--- src/rtl/apb_rr_master.sv ---
// apb_rr_master
//   Two-requester APB master. Arbitrates round-robin between two internal
//   clients and runs each accepted request through the slave's
//   SETUP/ACCESS sequence. Reads take one extra CAPTURE cycle, because the
//   slave registers prdata one edge after ACCESS.
//
// Handshake: a request is taken on a rising edge where
//   req_valid[i] & req_ready[i]. req_valid must stay high until accepted, and
//   the request fields must be stable while req_valid is high. rsp_valid[i] is
//   a one-cycle pulse back to the requester that issued the transfer.
//
// Ports
//   clk, reset             rising-edge clock, async active-low reset
//   req_valid/req_write    per-requester valid / direction (1 = write)
//   req_addr/req_wdata     packed per requester, slot i at [i*W +: W]
//   req_ready              accept, at most one bit high
//   rsp_valid/rsp_rdata    completion pulse and read data (0 for writes)
//   busy                   high whenever the FSM is not IDLE
//   psel..pwdata, prdata   APB master signals
//   dbg_state              current FSM state (0 IDLE, 1 SETUP, 2 ACCESS, 3 CAPTURE)
module apb_rr_master #(
  parameter int ADDR_W  = 8,
  parameter int WDATA_W = 8,
  parameter int RDATA_W = 4
) (
  input  logic                 clk,
  input  logic                 reset,
  input  logic [1:0]           req_valid,
  output logic [1:0]           req_ready,
  input  logic [1:0]           req_write,
  input  logic [2*ADDR_W-1:0]  req_addr,
  input  logic [2*WDATA_W-1:0] req_wdata,
  output logic [1:0]           rsp_valid,
  output logic [RDATA_W-1:0]   rsp_rdata,
  output logic                 busy,
  output logic                 psel,
  output logic                 penable,
  output logic                 pwrite,
  output logic [ADDR_W-1:0]    paddr,
  output logic [WDATA_W-1:0]   pwdata,
  input  logic [RDATA_W-1:0]   prdata,
  output logic [1:0]           dbg_state
);

  typedef enum logic [1:0] {
    ST_IDLE    = 2'd0,
    ST_SETUP   = 2'd1,
    ST_ACCESS  = 2'd2,
    ST_CAPTURE = 2'd3
  } state_t;

  state_t state_q, state_d;
  logic   last_grant_q;
  logic   owner_q;
  logic   win;
  logic   accept_pt;
  logic   accept;
  logic   done_wr;
  logic   done_rd;

  // Winner: a lone valid requester wins; on a tie the one that was not
  // granted last time wins.
  always_comb begin
    if (req_valid == 2'b11) win = ~last_grant_q;
    else                    win = req_valid[1];
  end

  // New requests are taken only where the bus becomes free on the next cycle.
  assign accept_pt = (state_q == ST_IDLE) ||
                     ((state_q == ST_ACCESS) && pwrite) ||
                     (state_q == ST_CAPTURE);

  // Gated by reset so that req_ready drops the moment reset asserts.
  always_comb begin
    req_ready = 2'b00;
    if (accept_pt && reset && (req_valid != 2'b00))
      req_ready = win ? 2'b10 : 2'b01;
  end

  assign accept  = |(req_valid & req_ready);
  assign done_wr = (state_q == ST_ACCESS) && pwrite;
  assign done_rd = (state_q == ST_CAPTURE);

  // State register
  always_ff @(posedge clk or negedge reset) begin
    if (!reset) state_q <= ST_IDLE;
    else        state_q <= state_d;
  end

  // Next-state logic
  always_comb begin
    state_d = state_q;
    case (state_q)
      ST_IDLE:    state_d = accept ? ST_SETUP : ST_IDLE;
      ST_SETUP:   state_d = ST_ACCESS;
      ST_ACCESS:  begin
        if (!pwrite)     state_d = ST_CAPTURE;
        else if (accept) state_d = ST_SETUP;
        else             state_d = ST_IDLE;
      end
      ST_CAPTURE: state_d = accept ? ST_SETUP : ST_IDLE;
      default:    state_d = ST_IDLE;
    endcase
  end

  // Outputs decoded from the registered state
  always_comb begin
    psel      = (state_q == ST_SETUP) || (state_q == ST_ACCESS);
    penable   = (state_q == ST_ACCESS);
    busy      = (state_q != ST_IDLE);
    dbg_state = state_q;
  end

  // Request capture. paddr/pwrite/pwdata hold their last values while idle.
  always_ff @(posedge clk or negedge reset) begin
    if (!reset) begin
      last_grant_q <= 1'b1;
      owner_q      <= 1'b0;
      pwrite       <= 1'b0;
      paddr        <= '0;
      pwdata       <= '0;
    end else if (accept) begin
      last_grant_q <= win;
      owner_q      <= win;
      pwrite       <= req_write[win];
      paddr        <= win ? req_addr[2*ADDR_W-1:ADDR_W]   : req_addr[ADDR_W-1:0];
      pwdata       <= win ? req_wdata[2*WDATA_W-1:WDATA_W] : req_wdata[WDATA_W-1:0];
    end
  end

  // Completion: pulse the cycle after the transfer's last bus cycle.
  // rsp_rdata holds until the next completion.
  always_ff @(posedge clk or negedge reset) begin
    if (!reset) begin
      rsp_valid <= 2'b00;
      rsp_rdata <= '0;
    end else begin
      rsp_valid <= 2'b00;
      if (done_wr || done_rd)
        rsp_valid <= owner_q ? 2'b10 : 2'b01;
      if (done_wr) rsp_rdata <= '0;
      if (done_rd) rsp_rdata <= prdata;
    end
  end

endmodule

--- config.mk ---
export PLATFORM = ihp-sg13g2
export DESIGN_NAME = apb_rr_master
export DESIGN_NICKNAME = d
export VERILOG_FILES = /design/src/rtl/apb_rr_master.sv
export SDC_FILE = /design/constraint.sdc
export NUM_CORES = 1
export LEC_CHECK = 0
export ABC_CLOCK_PERIOD_IN_PS = 2100
export CAP_MARGIN = 30
export CORE_MARGIN = 22
export CORE_UTILIZATION = 44
export CTS_BUF_LIST = sg13g2_buf_8
export CTS_CLUSTER_DIAMETER = 200
export DETAILED_ROUTE_END_ITERATION = 6
export DONT_BUFFER_PORTS = 1
export GPL_ROUTABILITY_DRIVEN = 0
export PLACE_DENSITY = 0.65
export SLEW_MARGIN = 20
export SYNTH_ARGS = -nofsm -noshare
export SYNTH_HDL_FRONTEND = slang
export SYNTH_SLANG_ARGS = --single-unit
--- constraint.sdc ---
create_clock -name clk -period 2.1 [get_ports clk]
set_input_delay 0.21 -clock clk [delete_from_list [all_inputs] [get_ports clk]]
set_output_delay 0.21 -clock clk [all_outputs]
set_load 0.02 [all_outputs]
## Word-level counts from Yosys, hierarchy flattened

Index checks and enable logic that the tools add are counted.

| operators by class | value |
|---|---|
| $lt $le $gt $ge | 1 |
| equality and inequality tests | 4 |
| muxes and demuxes | 14 |
| bitwise operators | 2 |
| reductions and logical operators | 13 |

Operators by type and width:

| operator | number |
|---|---|
| 8-bit two-way mux | 2 |
| 2-bit two-way mux | 5 |
| 4-bit two-way mux | 2 |
| 2-bit equality test (second input constant) | 3 |
| 2-bit one-hot mux with 3 select lines | 1 |
| 2-bit nonzero test | 3 |
| 1-bit logical OR | 4 |
| 1-bit two-way mux | 4 |
| 2-bit OR reduction | 2 |
| 1-bit logical AND | 3 |
| 2-bit AND | 1 |
| 2-bit by 1-bit equality test with 1-bit output (second input constant) | 1 |
| 2-bit logical NOT | 1 |
| 1-bit by 2-bit less-than comparator with 1-bit output (second input constant) | 1 |
| 1-bit inverter | 1 |

| word-level totals | value |
|---|---|
| flip-flop bits (word level) | 27 |
| output and inout port bits | 30 |

## Depth between registers and ports, before layout

Gate-level depths: netlist (run 1).

| depth | value |
|---|---|
| depth in word-level cells | 12 |
| mapped depth | 5 |

## Worst setup path before layout (run 1)

Ideal clock, no wire load.

| path | value |
|---|---|
| path kind | reg2out |
| from | register state_q[0] (netlist: dbg_state[0]) |
| to | output port req_ready[0] |
| data arrival time | 0.855 ns |
| data required time | 1.890 ns |
| slack | 1.035 ns |
| stages on the path, launching flop included | 6 |
| path buffers | 1 |
| cells stage by stage | dfrbpq_1 nand2b_2 o21ai_1 nor2_2 buf_8 and2_1 |

| between the ends | value |
|---|---|
| cells in the longest elaborated chain, start to end | 7 |
| elaborated cells on any way between the ends | 9 |
| those cells by class | eq/ne: 2; mux: 1; reduce/logical: 6 |

RTL lines:

| item | RTL line | RTL |
|---|---|---|
| from (decl) | 52 | `state_t state_q, state_d;` |
| from (signal assigned) | 87 | `else state_q <= state_d;` |
| 2-bit equality test | 70 | `((state_q == ST_ACCESS) && pwrite) \|\|` |
| 1-bit logical AND | 70 |  |
| 1-bit logical OR | 69 | `assign accept_pt = (state_q == ST_IDLE) \|\|` |
| 1-bit logical OR * | 70 |  |
| 1-bit logical AND * (2 in series) | 76 | `if (accept_pt && reset && (req_valid != 2'b00))` |
| 2-bit two-way mux * | 76 |  |
| to (decl) | 29 | `output logic [1:0] req_ready,` |

Mark *: on every way between the ends. The rest lies on a longest branch, timed or not.

## Worst setup path after layout (run 1)

Same ends and word-level chain as after synthesis.

==> results_dict.tcl, run 1 <==
set metrics [dict create \
    areaGrowthSynthToFinish_pct 4.00 \
    clockRootBuffer "buf_8" \
    syn_nets 137 \
    cts_tree "built" \
    synthDistinctLibCells 16 \
    cts_max_level 2 \
    dr_total_vias 717 \
    drv_fanout 0 \
    grt_pass1_vias 804 \
    grt_antenna_before_repair 0 \
    synthCells 95 \
    core_area_um2 4870 \
    rows 18 \
    fin_tns_setup_ns 0 \
    die_w_um 116 \
    slew_headroom_pct 84.0 \
    crit_slowest_cell "dfrbpq_1" \
    whs_ns 0.163 \
    required_ns 1.89 \
    worst_clock_skew_ns 0.00169 \
    max_stage_delay_ns 0.27 \
    dpl.hpwl_um 3630 \
    min_period_ns 1.52 \
    n_tap_cell 0 \
    path_clk_slew_ns 0.03 \
    cts_buffers 5 \
    yosysWarnings 1 \
    max_freq_ghz 0.660 \
    ios 72 \
    num_antenna_cells 0 \
    routedWlPerCell_um 43.8 \
    start_kind "register" \
    hold_path.class "primary input to async pin" \
    final-seq-area_um2 1320 \
    p_leak_nw 171 \
    die_area_um2 13400 \
    reg2reg_depth 5 \
    critPathKind "register to primary output" \
    clkLatencyLatePin_ns 0.14 \
    die_h_um 116 \
    drive_above_1_share_pct 7.92 \
    netlist_area_um2 2270 \
    critPathArrivalTime_ns 1.31 \
    start_util_pct 46.6 \
    yosysSeqAreaShare_pct 58.4 \
    num-fill-cells 272 \
    overflow 0 \
    cts_setup_buffers 0 \
    pwr_density_cell_nw_per_um2 822 \
    grt_pass1_wl_um 6510 \
    synth_seq_cells 27 \
    grtUsageTotal_pct 4.69 \
    critPathCaptureType "primary output" \
    viasPerCell 7.10 \
    drt_wl_total_um 4420 \
    finalCritPeriodShare_pct 72.2 \
    synth_area_per_cell_um2 23.9 \
    critPathMaxFanout 8 \
    ctsHoldBuffers 0 \
    clk_path_buf_depth 2 \
    ant_nets 0 \
    final_core_util_pct 48.4 \
    grt_start_max_net_pins 29 \
    port_buffers 0 \
    drv_slew 0 \
    drt-pass1-iter-count 4 \
    cts_sinks 27 \
    worst_pin_slew_ns 0.401 \
    multi_input_area_um2 844 \
    cts_resized 0 \
    status "complete, no violations" \
    power_mw 1.94 \
    crit_chain "nand2b_2 -> o21ai_1 -> nor2_2 -> buf_1 -> and2_1" \
    setup_viol 0 \
    rsz0062_at_grt "false" \
    drc 0 \
    maxCapViolations 0 \
    hold_viol_final 0 \
    nNetsFinal 144 \
    vdd_drop_max_mv 5.45 \
    drtIter0Drc 49 \
]
-- power breakdown --
part	total [mW]	internal, mW	switching, mW
Combinational	0.351	0.202	0.149
Clock	0.291	0.177	0.114
Sequential	1.29	1.04	0.253
Total	1.94	1.42	0.515
-- final timing paths --
path                           endpoint          from  slack [ns]
setup / recovery           req_ready[0]  dbg_state[0]        0.58
hold / removal                 paddr[1]         reset        0.16
setup reg to reg              pwdata[4]  dbg_state[0]        0.79
hold reg to reg            rsp_valid[0]       owner_q        0.27
max in group asynchronous     pwdata[1]         reset        1.91
min in group clk           rsp_rdata[2]     prdata[2]        0.19
-- routing by layer --
metal | global-route usage (%) | wire length, µm | vias to the layer above
Metal1 | - | - | 368
Metal5 | 0 | 0 | -
Metal2 | 11.7 | 2430 | 345
Metal4 | 0 | 16 | 0
Metal3 | 7.60 | 1970 | 4
-- cell usage after synthesis (all sizes together) --
| cell type | number | area [µm²] |
|---|---|---|
| mux2 | 35 | 635 |
| dfrbpq | 27 | 1320 |
| inv | 7 | 38.1 |
| o21ai | 5 | 45.4 |
| a22oi | 4 | 43.4 |
| buf | 4 | 61.7 |
| nor2 | 4 | 32.7 |
| nand2b | 3 | 32.7 |
| and2 | 2 | 18.1 |
| or2 | 2 | 20.0 |
| nand2 | 1 | 7.26 |
| nor3 | 1 | 9.07 |
-- cell usage in the layout, fill, tap and decap left out --
| cell | synthesis | layout |
|---|---|---|
| a22oi_1 | 4 | 4 |
| and2_1 | 2 | 2 |
| buf_1 | 2 | 4 |
| buf_8 | 2 | 5 |
| dfrbpq_1 | 27 | 27 |
| inv_1 | 7 | 8 |
| mux2_1 | 35 | 35 |
| nand2_1 | 1 | 1 |
| nand2b_1 | 2 | 2 |
| nand2b_2 | 1 | 1 |
| nor2_1 | 3 | 3 |
| nor2_2 | 1 | 1 |
| nor3_1 | 1 | 1 |
| o21ai_1 | 5 | 5 |
| or2_1 | 1 | 1 |
| or2_2 | 1 | 1 |
-- worst max-delay path: cells and delay by family, from the launching register on --
family,cells,cell delay [ns]
buffers and inverters,1,0.23
AO/OA/AOI/OAI,1,0.13
flip-flops,1,0.27
AND/OR/NAND/NOR,3,0.53
-- area by class of cell --
class	count	share of cell area, %
sequential	27	56.1
multi-input combinational	57	35.8
clock buffer	5	5.00
inverter	7	1.62
timing repair buffer	4	1.23
clock inverter	1	0.231
-- state kept, by name, summed over array words and instances, names as in the netlist --
signal        count
dbg_state         2
pwdata            8
last_grant_q      1
rsp_valid         2
paddr             8
owner_q           1
pwrite            1
rsp_rdata         4
-- cell families (layout without fill, tap and decap cells) --
| logic type | Yosys count | after routing | share of synthesized area (%) |
|---|---|---|---|
| mux | 35 | 35 | 28.0 |
| simple gates | 13 | 13 | 5.28 |
| buf+inv | 11 | 17 | 4.40 |
| compound gates | 9 | 9 | 3.92 |
| flops | 27 | 27 | 58.4 |
-- stage by stage --
| stage | worst slack [ns] | cell area (µm²) | cells |
|---|---|---|---|
| 6_report | 0.584 | 2360 | 101 |
| 3_3_place_gp | 0.761 | 2230 | 95 |
| 3_5_place_dp | 0.712 | 2230 | 95 |
| 4_1_cts | 0.540 | 2360 | 101 |
| 2_1_floorplan | 1.03 | 2270 | 95 |
| 5_1_grt | 0.462 | 2360 | 101 |
Note: power is estimated with default switching activity, not from simulation.
==> run 2: changes to the inputs <==
ABC_CLOCK_PERIOD_IN_PS = 1400   (was 2100)
clock period = 1.4 ns   (was 2.1 ns; I/O delays follow)
==> results_dict.tcl, run 2 (same netlist as run 1, synthesis figures left out) <==
set metrics [dict create \
    dp_slack_ns 0.183 \
    dr_total_vias 700 \
    ant_nets 0 \
    status "complete, no violations" \
    die_area_um2 13400 \
    critPathKind "register to primary output" \
    nNetsFinal 151 \
    min_period_ns 1.20 \
    cts_max_level 2 \
    n_tap_cell 0 \
    path_clk_slew_ns 0.03 \
    layout_commonest_cell "mux2_1" \
    grtUsageTotal_pct 4.92 \
    finalCritPeriodShare_pct 85.9 \
    max_stage_delay_ns 0.21 \
    die_h_um 116 \
    drt_wl_total_um 4590 \
    rsz0062_at_grt "false" \
    dpl.hpwl_um 3780 \
    ios 72 \
    final_core_util_pct 49.6 \
    overflow 0 \
    ctsHoldBuffers 0 \
    clockRootBuffer "buf_8" \
    routedWlPerCell_um 42.5 \
    critPathArrivalTime_ns 1.06 \
    required_ns 1.26 \
    p_leak_nw 166 \
    areaGrowthSynthToFinish_pct 6.41 \
    critPathMaxFanout 8 \
    drv_slew 0 \
    cp_top_family "simple AND/OR/NAND/NOR gates" \
    critPathBufInv 1 \
    port_buffers 0 \
    reg_top3 "paddr: 8 flops, pwdata: 8 flops, rsp_rdata: 4 flops" \
    maxCapViolations 0 \
    grt_pass1_vias 776 \
    max_freq_ghz 0.832 \
    cts_tree "built" \
    final_cell_mix "mux2_1 (35), dfrbpq_1 (27), buf_1 (9)" \
    drv_fanout 0 \
    layout.cell_area.non_filler_um2 2410 \
    start_kind "register" \
    hold_path.class "primary input to async pin" \
    worst_slack_ns 0.197 \
    hold_viol_final 0 \
    drc 0 \
    clkLatencyLatePin_ns 0.14 \
    pwr_density_cell_nw_per_um2 1220 \
    worst_pin_slew_ns 0.296 \
    cts_buffers 5 \
    drt-pass1-iter-count 2 \
    num_antenna_cells 0 \
    core_area_um2 4870 \
    cts_resized 0 \
    fin_tns_setup_ns 0 \
    viasPerCell 6.48 \
    die_w_um 116 \
    num-fill-cells 282 \
    slew_headroom_pct 88.2 \
    rows 18 \
    crit_chain "nand2b_2 -> o21ai_1 -> nor2_2 -> buf_2 -> and2_1" \
    clk_path_buf_depth 2 \
    start_util_pct 46.6 \
    grt_antenna_before_repair 0 \
    vdd_drop_max_mv 5.31 \
    drtIter0Drc 32 \
    critPathCaptureType "primary output" \
    dpl_cell_area_um2 2270 \
    crit_slowest_cell "dfrbpq_1" \
    setup_viol 0 \
    worst_clock_skew_ns 0.00169 \
    grt_pass1_wl_um 6760 \
    cts_sinks 27 \
    drive_above_1_share_pct 9.26 \
    grt_start_max_net_pins 29 \
    cts_setup_buffers 0 \
]
==> run 2: cell types whose count changed in the layout (fill, tap and decap cells not counted), sizes merged <==
| cell | previous run | this run |
|---|---|---|
| buf | 9 | 16 |
==> run 2: where the power goes <==
part	internal, mW	switching (mW)
logic	0.325	0.271
clock network	0.266	0.171
registers	1.56	0.341
==> run 2: path summary, 6_finish.rpt <==
| kind | start | end | slack, ns | cells past startpoint |
|---|---|---|---|---|
| max | dbg_state[0] | req_ready[0] | 0.20 | 5 |
| max reg2reg | dbg_state[0] | paddr[0] | 0.20 | 6 |
| min in group clk | prdata[0] | rsp_rdata[0] | 0.12 | 2 |
| max in group asynchronous | reset | rsp_valid[0] | 1.28 | 0 |
| min reg2reg | owner_q | rsp_valid[0] | 0.28 | 1 |
| min | reset | pwdata[6] | 0.09 | 0 |
==> run 2: routing by layer <==
layer	global-route usage (%)	up-vias	share of wire, %	wire length [µm]
Metal1	-	378	-	-
Metal2	13.3	320	58	2660
Metal3	7.18	2	42	1930
Metal4	0	0	0.044	2
Metal5	0	-	0	0
==> run 2: area by class of cell <==
| type | instances | area, µm² | share of cell area [%] |
|---|---|---|---|
| clock buffer | 5 | 118 | 4.89 |
| clock inverter | 1 | 5.44 | 0.226 |
| inverter | 7 | 38.1 | 1.58 |
| multi-input combinational | 57 | 844 | 35.0 |
| sequential | 27 | 1320 | 54.9 |
| timing repair buffer | 11 | 83.5 | 3.46 |
==> run 2: metrics by stage <==
| stage | instances | power, mW | hold slack (ns) |
|---|---|---|---|
| floorplan | 95 | 2.37 | 0.237 |
| global placement | 100 | 2.51 | 0.251 |
| detailed placement | 100 | 2.53 | 0.250 |
| CTS | 106 | 2.97 | 0.0976 |
| global route | 108 | 3.10 | 0.0917 |
| finish | 108 | 2.94 | 0.0950 |
==> run 3: changes to the inputs <==
PLACE_DENSITY = 0.63   (was 0.65)
SLEW_MARGIN = not set   (was 20)
==> results_dict.tcl, run 3 (same netlist as run 1, synthesis figures left out) <==
set metrics [dict create \
    cts_setup_buffers 0 \
    viasPerCell 6.42 \
    cts_sinks 27 \
    cts_tree "built" \
    grt_pass1_vias 807 \
    rows 18 \
    worstReg2RegStart "dbg_state[0]" \
    grtUsageTotal_pct 4.73 \
    metal2_length_um 2590 \
    die_w_um 116 \
    ctsHoldBuffers 0 \
    power_mw 2.93 \
    grt_antenna_before_repair 0 \
    hold_viol_final 0 \
    dr_wl_metal3_um 1810 \
    cts_resized 0 \
    cts_max_level 2 \
    min_period_ns 1.16 \
    dr_total_vias 687 \
    layout.cell_area.non_filler_um2 2400 \
    critPathCaptureType "primary output" \
    vdd_drop_max_mv 6.78 \
    num-fill-cells 269 \
    critPathMaxFanout 8 \
    drv_fanout 0 \
    die_area_um2 13400 \
    max_freq_ghz 0.859 \
    n_tap_cell 0 \
    worst_pin_slew_ns 0.321 \
    required_ns 1.26 \
    drv_slew 0 \
    ant_nets 0 \
    cp-endpoint "req_ready[0]" \
    final-seq-area_um2 1320 \
    multi_input_area_um2 844 \
    dpl_cell_area_um2 2280 \
    hold_path.class "primary input to async pin" \
    rsz0062_at_grt "false" \
    num_antenna_cells 0 \
    reg_top3 "paddr: 8 flops, pwdata: 8 flops, rsp_rdata: 4 flops" \
    overflow 0 \
    p_leak_nw 169 \
    drive_above_1_share_pct 8.41 \
    fin_tns_setup_ns 0 \
    finalCritPeriodShare_pct 83.2 \
    drc 0 \
    layout_commonest_cell "mux2_1" \
    critPathKind "register to primary output" \
    slew_headroom_pct 87.2 \
    clkLatencyLatePin_ns 0.14 \
    ff2ff_setup_slack_ns 0.25 \
    critPathArrivalTime_ns 1.02 \
    start_kind "register" \
    drt-pass1-iter-count 4 \
    drtIter0Drc 50 \
    setup_viol 0 \
    status "complete, no violations" \
    final_cell_mix "mux2_1 (35), dfrbpq_1 (27), buf_1 (9)" \
    clockRootBuffer "buf_8" \
    die_h_um 116 \
    routedWlPerCell_um 41.1 \
    nNetsFinal 150 \
    grt_start_max_net_pins 29 \
    dr_wl_metal4_um 3 \
    start_util_pct 46.6 \
    clk_path_buf_depth 2 \
    dp.cells 101 \
    maxCapViolations 0 \
    drt_wl_total_um 4400 \
    worst_clock_skew_ns 0.00199 \
    cts_buffers 5 \
    core_area_um2 4870 \
    areaGrowthSynthToFinish_pct 6.00 \
    dpl.hpwl_um 3640 \
    r2r-end "pwdata[0]" \
    grt_pass1_wl_um 6520 \
    pwr_density_cell_nw_per_um2 1220 \
    final_cells 107 \
    reg2reg_depth 5 \
    port_buffers 0 \
    ios 72 \
    critPathLaunch "last_grant_q" \
    path_clk_slew_ns 0.03 \
]
run 3: cell type report:
class,count,share of cell area [%]
Clock buffer,5,4.91
Clock inverter,1,0.227
Timing Repair Buffer,10,3.10
Multi-Input combinational cell,57,35.1
Inverter,7,1.59
Sequential cell,27,55.1
run 3: worst max-delay path: stages, from the launching register on:
cell and delay (ns):
dfrbpq_1 0.18, o21ai_1 0.11, buf_1 0.16, buf_1 0.23, and2_1 0.20
run 3: how the worst min path moves through the flow:
stage | end | cells past startpoint
floorplan | dbg_state[0] | 0
global placement | pwdata[5] | 0
detailed placement | pwdata[7] | 0
CTS | pwdata[7] | 0
global route | pwdata[7] | 0
finish | pwdata[7] | 0
run 3: per-layer routing:
metal / GRT usage, % / share of wire, %
Metal5: 0 / 0
Metal4: 0 / 0.068
Metal3: 7.55 / 41
Metal2: 11.9 / 59
run 3: stage by stage:
| step | util (%) | hold WS (ns) | worst slack [ns] |
|---|---|---|---|
| 4_1_cts | 49.4 | 0.0973 | 0.210 |
| 5_1_grt | 49.4 | 0.0961 | 0.137 |
| 2_1_floorplan | - | 0.237 | 0.362 |
| 3_3_place_gp | 46.8 | 0.251 | 0.294 |
| 3_5_place_dp | 46.8 | 0.252 | 0.229 |
| 6_report | 49.4 | 0.0933 | 0.236 |
run 3: power breakdown:
part | internal [mW] | total [mW] | switching [mW]
Clock | 0.266 | 0.442 | 0.176
Sequential | 1.56 | 1.90 | 0.336
Combinational | 0.324 | 0.589 | 0.265
